**src/rtl/fetch_queue.sv**
```systemverilog
// -----------------------------------------------------------------------------
// fetch_queue
//
// Instruction-fetch front end. Owns the fetch PC, issues sequential requests
// to instruction memory over a valid/ready handshake, and buffers returned
// instructions (tagged with their PC) in a DEPTH-entry FIFO that decode drains
// through a valid/ready port. A redirect flushes the FIFO, restarts fetch at
// the new PC and discards every response that was already in flight.
//
// Optional feature (macro FETCH_QUEUE_BYPASS_EN):
//   When the FIFO is empty and a live response arrives, that response drives
//   out_valid/out_pc/out_inst combinationally in the same cycle. If decode
//   takes it (out_ready) it is never written into the FIFO.
//   Without the macro there is no combinational path from imem_resp_* to
//   out_*; response-to-output latency is always one cycle.
//
// Parameters:
//   XLEN      PC / address width
//   DEPTH     FIFO entries (power of two, >= 2)
//   RESET_PC  fetch PC after reset
//
// Ports:
//   clock            rising-edge clock
//   reset            asynchronous active-high reset
//   imem_req_valid   fetch request valid (credit limited)
//   imem_req_ready   memory accepts request
//   imem_req_addr    fetch address (current fetch PC)
//   imem_resp_valid  in-order instruction return, >= 1 cycle after acceptance
//   imem_resp_inst   returned instruction
//   redirect_valid   flush and restart fetch
//   redirect_pc      new fetch PC (4-byte aligned)
//   out_valid        queue head valid
//   out_ready        decode consumes head
//   out_pc           head PC
//   out_inst         head instruction
//   count            occupied FIFO entries
// -----------------------------------------------------------------------------
`timescale 1ns/1ps

module fetch_queue #(
  parameter int              XLEN     = 64,
  parameter int              DEPTH    = 4,
  parameter logic [XLEN-1:0] RESET_PC = 64'd0
) (
  input  logic                    clock,
  input  logic                    reset,
  output logic                    imem_req_valid,
  input  logic                    imem_req_ready,
  output logic [XLEN-1:0]         imem_req_addr,
  input  logic                    imem_resp_valid,
  input  logic [31:0]             imem_resp_inst,
  input  logic                    redirect_valid,
  input  logic [XLEN-1:0]         redirect_pc,
  output logic                    out_valid,
  input  logic                    out_ready,
  output logic [XLEN-1:0]         out_pc,
  output logic [31:0]             out_inst,
  output logic [$clog2(DEPTH):0]  count
);

  localparam int              PW      = $clog2(DEPTH);
  localparam int              CW      = PW + 1;
  localparam logic [CW:0]     CREDITS = (CW+1)'(DEPTH);
  localparam logic [XLEN-1:0] PC_STEP = XLEN'(4);

  logic [XLEN-1:0] fetch_pc;
  logic [XLEN-1:0] resp_pc;
  logic [CW-1:0]   pending;
  logic [CW-1:0]   drop;
  logic [CW-1:0]   count_q;
  logic [PW-1:0]   rd_ptr;
  logic [PW-1:0]   wr_ptr;

  logic [XLEN-1:0] pc_mem   [DEPTH];
  logic [31:0]     inst_mem [DEPTH];

  logic [CW:0] inflight;
  logic        req_fire;
  logic        resp_live;
  logic        resp_keep;
  logic        resp_drop;
  logic        q_nonempty;
  logic        pop;
  logic        push;
  logic        bypass_take;

  // Credits cover both buffered entries and requests still in flight, so a
  // returning response always has a free slot.
  assign inflight       = {1'b0, pending} + {1'b0, count_q};
  assign imem_req_valid = !reset && !redirect_valid && (inflight < CREDITS);
  assign imem_req_addr  = fetch_pc;
  assign req_fire       = imem_req_valid && imem_req_ready;

  // A response arriving in a redirect cycle is stale by definition.
  assign resp_live  = imem_resp_valid && !redirect_valid;
  assign resp_keep  = resp_live && (drop == '0);
  assign resp_drop  = resp_live && (drop != '0);

  assign q_nonempty = (count_q != '0);
  assign pop        = q_nonempty && out_ready && !redirect_valid;

`ifdef FETCH_QUEUE_BYPASS_EN
  logic bypass_avail;

  assign bypass_avail = resp_keep && !q_nonempty;
  assign bypass_take  = bypass_avail && out_ready;
  assign out_valid    = q_nonempty || bypass_avail;
  assign out_pc       = bypass_avail ? resp_pc        : pc_mem[rd_ptr];
  assign out_inst     = bypass_avail ? imem_resp_inst : inst_mem[rd_ptr];
`else
  assign bypass_take  = 1'b0;
  assign out_valid    = q_nonempty;
  assign out_pc       = pc_mem[rd_ptr];
  assign out_inst     = inst_mem[rd_ptr];
`endif

  assign push  = resp_keep && !bypass_take;
  assign count = count_q;

  always_ff @(posedge clock or posedge reset) begin
    if (reset) begin
      fetch_pc <= RESET_PC;
      resp_pc  <= RESET_PC;
      pending  <= '0;
      drop     <= '0;
      count_q  <= '0;
      rd_ptr   <= '0;
      wr_ptr   <= '0;
    end else if (redirect_valid) begin
      fetch_pc <= redirect_pc;
      resp_pc  <= redirect_pc;
      count_q  <= '0;
      rd_ptr   <= wr_ptr;
      pending  <= pending - CW'(imem_resp_valid);
      // pending already counts responses that were marked for dropping by an
      // earlier redirect, so after this redirect everything still in flight
      // is stale: drop becomes exactly the remaining in-flight count. This
      // matches drop + pending - resp whenever drop was zero and stays exact
      // for back-to-back redirects.
      drop     <= pending - CW'(imem_resp_valid);
    end else begin
      if (req_fire) begin
        fetch_pc <= fetch_pc + PC_STEP;
      end
      pending <= pending + CW'(req_fire) - CW'(imem_resp_valid);
      if (resp_drop) begin
        drop <= drop - CW'(1);
      end
      // resp_pc tracks every kept response, including ones taken by bypass.
      if (resp_keep) begin
        resp_pc <= resp_pc + PC_STEP;
      end
      if (push) begin
        wr_ptr <= wr_ptr + PW'(1);
      end
      if (pop) begin
        rd_ptr <= rd_ptr + PW'(1);
      end
      count_q <= count_q + CW'(push) - CW'(pop);
    end
  end

  // Storage is cleared on reset so the head reads as zero until the first fill.
  always_ff @(posedge clock or posedge reset) begin
    if (reset) begin
      for (int i = 0; i < DEPTH; i++) begin
        pc_mem[i]   <= '0;
        inst_mem[i] <= '0;
      end
    end else if (push) begin
      pc_mem[wr_ptr]   <= resp_pc;
      inst_mem[wr_ptr] <= imem_resp_inst;
    end
  end

  // Interface sanity: memory returns nothing it was not asked for, the credit
  // scheme keeps the FIFO from overflowing, and redirect targets are aligned.
  a_resp_has_pending : assert property (
    @(posedge clock) disable iff (reset) imem_resp_valid |-> (pending != '0));

  a_no_overflow : assert property (
    @(posedge clock) disable iff (reset)
    push |-> ((count_q != CW'(DEPTH)) || pop));

  a_redirect_aligned : assert property (
    @(posedge clock) disable iff (reset)
    redirect_valid |-> (redirect_pc[1:0] == 2'b00));

endmodule

```
**config.mk**
```make
export PLATFORM = asap7
export DESIGN_NAME = fetch_queue
export DESIGN_NICKNAME = d
export VERILOG_FILES = /design/src/rtl/fetch_queue.sv
export SDC_FILE = /design/constraint.sdc
export NUM_CORES = 1
export LEC_CHECK = 0
export BUFFER_PORTS_ARGS = -buffer_cell BUFx2_ASAP7_75t_R
export CAP_MARGIN = 20
export CORE_MARGIN = 2
export CORE_UTILIZATION = 30
export CORNER = BC
export CTS_CLUSTER_DIAMETER = 25
export CTS_CLUSTER_SIZE = 24
export DETAILED_ROUTE_END_ITERATION = 10
export PLACE_DENSITY = 0.53
export SLEW_MARGIN = 5
export SYNTH_ARGS = -nofsm -noshare
export SYNTH_HDL_FRONTEND = slang
export SYNTH_SLANG_ARGS = --single-unit
export TNS_END_PERCENT = 5
```
**constraint.sdc**
```tcl
# times in ps, capacitances in fF
create_clock -name clock -period 2130 [get_ports clock]
set_input_delay 0 -clock clock [delete_from_list [all_inputs] [get_ports clock]]
set_output_delay 0 -clock clock [all_outputs]
set_load 10 [all_outputs]
```
* Word-level counts from Yosys, hierarchy flattened
Cells that the tools add are included.
Word-level totals: memory bits (read-only) 0, output and inout port bits 165, bits in writable memories 0, flip-flop bits (word level) 525, memories 0, latch bits 0, input bits 102, logic and storage cells 74
Cells by class: $mul 0, $lt $le $gt $ge 4, equal/unequal tests 0, add/subtract/negate cells 11, reduce and logical (&&, ||, !) cells 19, muxes and demuxes 22, bitwise gates (word level) 3, div/mod/pow operators 0, shifts and indexed selects 0
Operator list (number):
- two-way mux 64 bit | 7
- bitwise mux 256 bit | 1
- adder 64 x 3 -> 64 bit (second input constant) | 2
- binary-select mux 64 bit (select 2 bit) | 1
- bitwise mux 128 bit | 1
- demux 64 bit (select 2 bit) | 1
- two-way mux 32 bit | 3
- binary-select mux 32 bit (select 2 bit) | 1
- demux 32 bit (select 2 bit) | 1
- two-way mux 3 bit | 4
- logical AND 1 bit | 9
- subtractor 3 x 1 -> 3 bit | 3
- nonzero test 2 bit | 4
- adder 3 x 1 -> 3 bit | 2
- greater-or-equal comparator 3 bit (second input constant) | 2
- inverter 2 -> 3 bit | 2
- nonzero test 3 bit | 2
- adder 2 x 1 -> 2 bit (second input constant) | 2
- adder 3 x 3 -> 4 bit | 1
- < comparator 4 x 3 -> 1 bit (second input constant) | 1
- two-way mux 2 bit | 2
- zero test 3 bit | 1
- < comparator 3 x 1 -> 1 bit (second input constant) | 1
- subtractor 3 x 1 -> 3 bit (second input constant) | 1
- 3 further kinds | 4

* Depth between registers and ports, before layout
Gate-level depths: netlist of the first run.
depth after elaboration 7, depth in mapped cells 11, depth with buffers taken out 9

* Worst setup path after synthesis of the first run
No wires, ideal clock.
path kind reg-to-reg, start register count_q[1], in the netlist count[1], end register count_q[2], in the netlist count[2], cell stages (with the launch flop) 10, buffers on the path 0, arrival time 299.4 ps, setup time 14.7 ps, data required time 2115.3 ps, slack 1815.9 ps, period minus slack after synthesis 314.1 ps, cells stage by stage DFFASRHQNx1 > INVx1 > OR3x1 > AND2x2 > XNOR2x2 > OR3x1 > FAx1 > XNOR2x2 > XNOR2x2 > AND2x2
Between the ends: longest elaborated chain between the ends 5, elaborated cells on any way between the ends 6, those cells by class 2 x add/sub; 1 x mux; 3 x reduce/logical
Ends and longest elaborated chain:
- start: declaration | RTL line 70 | logic [CW-1:0] count_q;
- start signal: assignment | RTL line 159 | count_q <= count_q + CW'(push) - CW'(pop);
- nonzero test 3 bit | RTL line 99 | assign q_nonempty = (count_q != '0);
- named net out_valid | RTL line 54 | output logic out_valid,
- logical AND 1 bit (2 in series) | RTL line 100 | assign pop = q_nonempty && out_ready && !redirect_valid;
- subtractor 3 x 1 -> 3 bit | RTL line 159
- two-way mux 3 bit | RTL line 129 | end else if (redirect_valid) begin
The timed path passes the listed nets, and every way through them passes these cells. A chain may end at the register's enable or synchronous reset.

* Worst setup path in the final report of the first run
start register rd_ptr[0], end output out_inst[0]
Between the ends: longest elaborated chain between the ends 4
Ends and longest elaborated chain:
- start: declaration | RTL line 71 | logic [PW-1:0] rd_ptr;
- start signal: assignment | RTL line 133 | rd_ptr <= wr_ptr;
- start signal: assignment | RTL line 157 | rd_ptr <= rd_ptr + PW'(1);
- inverter 2 -> 3 bit (not written as such) | RTL line 114 | assign out_inst = inst_mem[rd_ptr];
- binary-select mux 32 bit (select 2 bit) | RTL line 114
- two-way mux 32 bit (not written as such) (2 in series) | RTL line 114
- end: declaration | RTL line 57 | output logic [31:0] out_inst,
Every way passes these cells. The select of a mux whose other input is x is not followed.

==> metrics.cfg, run 1 <==
[timing]
finalMaxSlewViolations = 28
fin_setup_tns_ps = 0
final_hold_viol_count = 0
min_period_ps = 466
clock_skew_ps = 10.2
fmax_ghz = 2.14
fin_crit_sh_pct = 21.9
worstMarginPinSlew_ps = 335
worst_hold_slack_ps = 9.10
grt_setup_unrepaired = no
setup_viol = 0
relSlewSlack_pct = -4.62

[clock_network]
cts_tree = built
numClockSinks = 523
clk_latency_ps = 77
cts_buffer_depth = 3
path_clk_slew_ps = 23
root_buffer = BUFx8
cts_max_level = 1
cts_made_buffers = 25

[final_layout]
multiInputGateArea_sq_um = 189
synthToLayoutAreaGrowth_pct = 24.4
final_cell_area_sq_um = 513
fin_nets = 4264
drive_above_1_share_pct = 44.8
antennaDiodeCount = 0
ff_latch_area_sq_um = 198
fill_cells = 6649

[global_route]
grt_pass1_wl_mm = 17.1
grt_pass1_vias = 28100
grt_overflow = 0
grt_max_degree = 131
grtUsageTotal_pct = 7.85

[placement]
gp_congestion = 0.541
hpwl_mm = 7.18
portBuffers = 266
placed_area_sq_um = 451

[logic_synthesis]
synth_comb_area_leader = compound AO/OA/AOI/OAI gates
synthCells = 2807
syn_area_sq_um = 412
yosys_register_bits = 523
yosysWarnings = 1
synthAdderAreaFrac_pct = 0.0990
syn_avg_cell_area_sq_um = 0.147
ys_seq_area_share_pct = 48.1
synthSimpleGateAreaFrac_pct = 19.5
netlist-cell-type-count = 34
synth-xor-area-share_pct = 2.57
synth_compound_area_share_pct = 23.7

[routing]
antenna_left = 0
wirelength_mm = 11.4
wl_per_cell_um = 2.53
drc = 0
vias = 31600
viasPerCell = 7.02
drt_first_pass_iters = 4
drt_iter0_drc = 643

[die]
core_area_sq_um = 1360
dieArea_sq_um = 1690
row_count = 136
pin_count = 267
start_util_pct = 30.4
die-width_um = 41.1
die_y_um = 41.1

[power]
leakagePower_uw = 0.274
intPower_uw = 1110
seqPwrFrac_pct = 35.7
power_density_nw_per_um2 = 3790
switchingPower_uw = 832
power_frac_clock_pct = 11.7
peakVddDrop_mv = 2.22
p_comb_share_pct = 52.6
swShare_pct = 42.8

[setup_path]
critPathRequiredTime_ps = 2130
r2r_slack_ps = 1719
critical_path.startpoint_type = register
worstRegToRegCells = 8
r2r_end = inst_mem[40]$_DFFE_PP0P_
path_max_fanout = 35
crit_type = reg2out
cp-end-kind = output pin
cp.arrival_ps = 466
timing.rr.start = drop[0]$_DFFE_PP0P_

[worst_hold_path]
hp-start = imem_resp_inst[11]
holdPathStages = 8
min_to = inst_mem[43]$_DFFE_PP0P_
min-delay-path-class = in2reg

[outcome]
violations = max-slew violations
run_status = complete, but fails checks

[job]
maxCapViolations = 0

## cell usage in the layout, fill, tap and decap left out, types with 3 or more instances in the layout
master and count:
AND2x2 242, AND3x1 19, AND4x1 17, AND5x1 5, AO21x1 209, AO221x1 14
AO31x2 4, AO32x1 21, AOI21x1 182, BUFx16f 25, BUFx2 1008, BUFx3 14
BUFx6f 8, BUFx8 3, DFFASRHQNx1 523, INVx1 181, INVx3 3, NAND2x1 295
NOR2x1 19, NOR3x1 5, OA211x2 113, OA21x2 217, OAI21x1 140, OR2x2 151
OR3x1 72, OR3x4 3, OR4x1 46, OR5x1 20, TIEHIx1 523, XNOR2x2 37
XOR2x2 28
## cells in the mapped netlist, drive strengths merged
| cell type | n | share of area, % |
|---|---|---|
| INV | 185 | 2.0 |
| AO21 | 209 | 4.4 |
| TIEHI | 1 | 0.011 |
| NOR2 | 19 | 0.40 |
| AND2 | 242 | 5.1 |
| OA21 | 217 | 5.4 |
| AOI211 | 2 | 0.085 |
| AO221 | 14 | 0.50 |
| AOI21 | 182 | 5.1 |
| AO31 | 4 | 0.23 |
| XNOR2 | 38 | 1.5 |
| OR4 | 46 | 1.1 |
| OR2 | 151 | 3.2 |
| AO222 | 2 | 0.085 |
| XOR2 | 28 | 1.1 |
| BUF | 228 | 4.1 |
| AO32 | 21 | 0.59 |
| DFFASRHQN | 523 | 48 |
| OR3 | 75 | 1.6 |
| OA211 | 113 | 3.2 |
| OAI21 | 140 | 4.0 |
| OR5 | 20 | 0.57 |
| FA | 2 | 0.099 |
| NAND2 | 295 | 6.3 |
| AND4 | 17 | 0.42 |
| AND3 | 20 | 0.42 |
| AND5 | 5 | 0.14 |
| OA31 | 1 | 0.053 |
| NOR3 | 5 | 0.19 |
| AO22 | 2 | 0.064 |
## state kept, by name, indices dropped and copies added (netlist names)
signal and flops:
pc_mem 256, inst_mem 128, drop 3, count 3, resp_pc 63, rd_ptr 2
pending 3, wr_ptr 2, imem_req_addr 63
## stage by stage
step	power (uW)	setup slack, ps	cells	utilization, %
5_1_grt	2010	1642	4501	37.8
3_3_place_gp	1680	1694	3729	33.2
3_5_place_dp	1690	1730	3731	33.2
4_1_cts	1960	1687	4500	37.8
6_report	1940	1664	4501	37.8
2_1_floorplan	1520	1123	3329	-
## power by group through the flow
stage                     Clock, uW  Sequential, uW  Combinational [uW]
after global routing            241             703                1070
after global placement            0             705                 978
after CTS                       232             695                1030
after floorplan                   0             701                 821
final                           227             695                1020
after detailed placement          0             704                 981
## per-layer routing
layer,global-route usage (%),up-vias,routed length (um)
M4,2.83,149,1260
M2,20.1,18100,4830
M6,0,0,0
M3,14.8,1743,5110
M1,-,11600,-
M5,0.872,0,166
M7,0,-,0
## cell type report
type | count | area share (%)
repair buffers | 1032 | 15.0
tie cells | 523 | 4.46
multi-input cells | 1870 | 36.9
inverters | 185 | 1.59
well taps | 341 | 1.94
flip-flops and latches | 523 | 38.6
clock inverters | 1 | 0.0142
clock buffers | 26 | 1.49
## how the worst max path moves through the flow
stage                               start                       end  slack (ps)  cells after the start
floorplan                           reset        count[0]$_DFF_PP0_        1123                      1
global placement    rd_ptr[0]$_DFFE_PP0P_               out_inst[0]        1694                      5
detailed placement         redirect_valid  inst_mem[44]$_DFFE_PP0P_        1730                      7
CTS                 rd_ptr[0]$_DFFE_PP0P_                 out_pc[3]        1687                      5
global route        rd_ptr[0]$_DFFE_PP0P_               out_inst[0]        1642                      5
finish              rd_ptr[0]$_DFFE_PP0P_               out_inst[0]        1664                      5
## kinds of logic (layout without fill, tap and decap cells)
family | Yosys count | after routing
AOI/OAI and AO/OA | 907 | 907
xor gates and xnor gates | 66 | 66
and+or+nand+nor | 895 | 895
adders and majority gates | 2 | 2
other | 1 | 523
buffers and inverters | 413 | 1244
DFF | 523 | 523
## what timing repair did
action | 4_1_cts | 5_1_grt
setup buffers | 0 | 0
hold endpoints to repair | 329 | 0
hold buffers | 742 | 0
setup endpoints to repair | 0 | 0
gates resized for setup | 0 | 0
## worst max-delay path: stages (launching register included)
cell         delay, ps
DFFASRHQNx1        130
INVx3               71
BUFx3               48
OAI21x1             32
AO21x1              18
BUFx2               26
Power figures use the tool's default switching activity.
==> inputs of run 2 (changes only) <==
==> constraint.sdc (replaced) <==
# times in ps, capacitances in fF
create_clock -name clock -period 441 [get_ports clock]
set_input_delay 0 -clock clock [delete_from_list [all_inputs] [get_ports clock]]
set_output_delay 0 -clock clock [all_outputs]
set_load 10 [all_outputs]
==> metrics.cfg, run 2 (synthesis results as in run 1) <==
[setup_path]
cp.arrival_ps = 433
cp-end-kind = register
timing.rr.start = drop[0]$_DFFE_PP0P_
path_max_fanout = 65
critPathRequiredTime_ps = 500
worstRegToRegCells = 8
critical_path.startpoint_type = register
r2r_slack_ps = 67
crit_type = reg2reg
r2r_end = inst_mem[121]$_DFFE_PP0P_

[routing]
vias = 31700
drt_first_pass_iters = 5
wl_m2_mm = 4.79
m3RoutedLength_mm = 5.25
drc = 0
wl_per_cell_um = 2.50
antenna_left = 0
viasPerCell = 6.98
wl_m4_mm = 1.13
wirelength_mm = 11.3
drt_iter0_drc = 706

[final_layout]
final_cell_mix = 1,023 x BUFx2, 523 x DFFASRHQNx1, 523 x TIEHIx1
top_register = pc_mem
final_util_pct = 38.1
synthToLayoutAreaGrowth_pct = 25.4
largest_reg_flops = 256
final_cell_area_sq_um = 517
reg_top3 = pc_mem: 256 flops, inst_mem: 128 flops
fill_cells = 6669
drive_above_1_share_pct = 45.3
final_common_cell = BUFx2
fin_nets = 4304
antennaDiodeCount = 0

[timing]
fmax_ghz = 2.67
setup_viol = 0
fin_ws_ps = 66.8
min_period_ps = 374
final_hold_viol_count = 0
grt_setup_unrepaired = no
relSlewSlack_pct = 29.2
worstMarginPinSlew_ps = 227
fin_crit_sh_pct = 84.9
clock_skew_ps = 12.2
fin_setup_tns_ps = 0
finalMaxSlewViolations = 0

[worst_hold_path]
min-delay-path-class = in2reg
min_to = imem_req_addr[1]$_DFFE_PP0P_
holdPathStages = 8
hp-start = redirect_pc[1]

[die]
core_area_sq_um = 1360
die-width_um = 41.1
start_util_pct = 30.4
dieArea_sq_um = 1690
row_count = 136
pin_count = 267
die_y_um = 41.1

[clock_network]
cts_tree = built
root_buffer = BUFx8
clk_latency_ps = 81
path_clk_slew_ps = 20
cts_max_level = 1
numClockSinks = 523
cts_made_buffers = 25
cts_buffer_depth = 3

[power]
switchingPower_uw = 4030
leakagePower_uw = 0.279
p_comb_share_pct = 52.6
seqPwrFrac_pct = 35.5
swShare_pct = 43.0
intPower_uw = 5340
power_frac_clock_pct = 11.9
power_density_nw_per_um2 = 18100
peakVddDrop_mv = 11.0

[placement]
portBuffers = 266
pre_cts_ws_ps = 114
hpwl_mm = 7.13
gp_congestion = 0.543
placed_area_sq_um = 453

[global_route]
grtUsageTotal_pct = 7.84
grtUsagem4_pct = 2.40
grtUsagem3_pct = 15.2
grt_busiest_layer = M2
grtUsagem2_pct = 19.9
grt_pass1_wl_mm = 17.0
grt_max_degree = 147
grt_overflow = 0
grt_pass1_vias = 28400

[outcome]
run_status = finished, final reports clean

[job]
maxCapViolations = 0

[run 2: cell types whose count changed in the layout (fill, tap and decap cells not counted), sizes merged]
cell | before | now
BUF | 1058 | 1097
CKINVDC | 0 | 1
[run 2: final cells by class]
cell class / instances / area [sq um] / area share [%]
sequential: 523 / 198 / 38.3
multi-input combinational: 1870 / 189 / 36.6
timing repair buffer: 1072 / 80.4 / 15.5
tie: 523 / 22.9 / 4.42
tap: 341 / 9.94 / 1.92
inverter: 185 / 8.30 / 1.60
clock buffer: 25 / 7.58 / 1.47
clock inverter: 2 / 0.525 / 0.101
[run 2: worst max path at each step]
stage | start | end | slack [ps] | depth (start not counted)
after floorplan | reset | count[0]$_DFF_PP0_ | 110 | 1
after global placement | redirect_valid | pc_mem[1]$_DFFE_PP0P_ | 114 | 7
after detailed placement | redirect_valid | pc_mem[1]$_DFFE_PP0P_ | 114 | 7
after CTS | rd_ptr[0]$_DFFE_PP0P_ | out_pc[1] | 109 | 5
after global routing | rd_ptr[0]$_DFFE_PP0P_ | out_pc[16] | 87 | 4
final | drop[0]$_DFFE_PP0P_ | inst_mem[121]$_DFFE_PP0P_ | 67 | 8
[run 2: routing by layer]
| layer | up-vias | share of wire (%) |
|---|---|---|
| M2 | 18200 | 42 |
| M3 | 1656 | 46 |
| M6 | 0 | 0 |
| M1 | 11700 | - |
| M4 | 141 | 10 |
| M7 | - | 0 |
| M5 | 0 | 1.4 |
[run 2: what timing repair did]
item,in CTS,in global routing
setup buffers,0,0
endpoints found under the hold margin,463,2
setup endpoints to repair,0,0
hold buffers,757,2
[run 2: through the flow]
stage / cells / total power [uW] / hold slack (ps)
after detailed placement: 3754 / 8100 / 16.2
after global placement: 3754 / 8090 / 16.3
after floorplan: 3329 / 7270 / 2.30
after global routing: 4541 / 9700 / 1.52
after CTS: 4538 / 9430 / -12.6
final: 4541 / 9360 / 6.30
[run 2: worst max-delay path: stages, from the launching register on]
cell,delay [ps]
DFFASRHQNx1,47
AND2x2,18
AND3x1,32
NAND2x1,22
OR3x4,65
BUFx3,58
NAND2x1,14
OA21x2,17
BUFx2,13
[run 2: power by group through the flow]
stage               sequential [uW]  combinational, uW  clock, uW
floorplan                      3310               3970          0
detailed placement             3370               4730          0
global placement               3370               4720          0
CTS                            3320               4970       1140
global route                   3360               5160       1190
finish                         3320               4930       1120
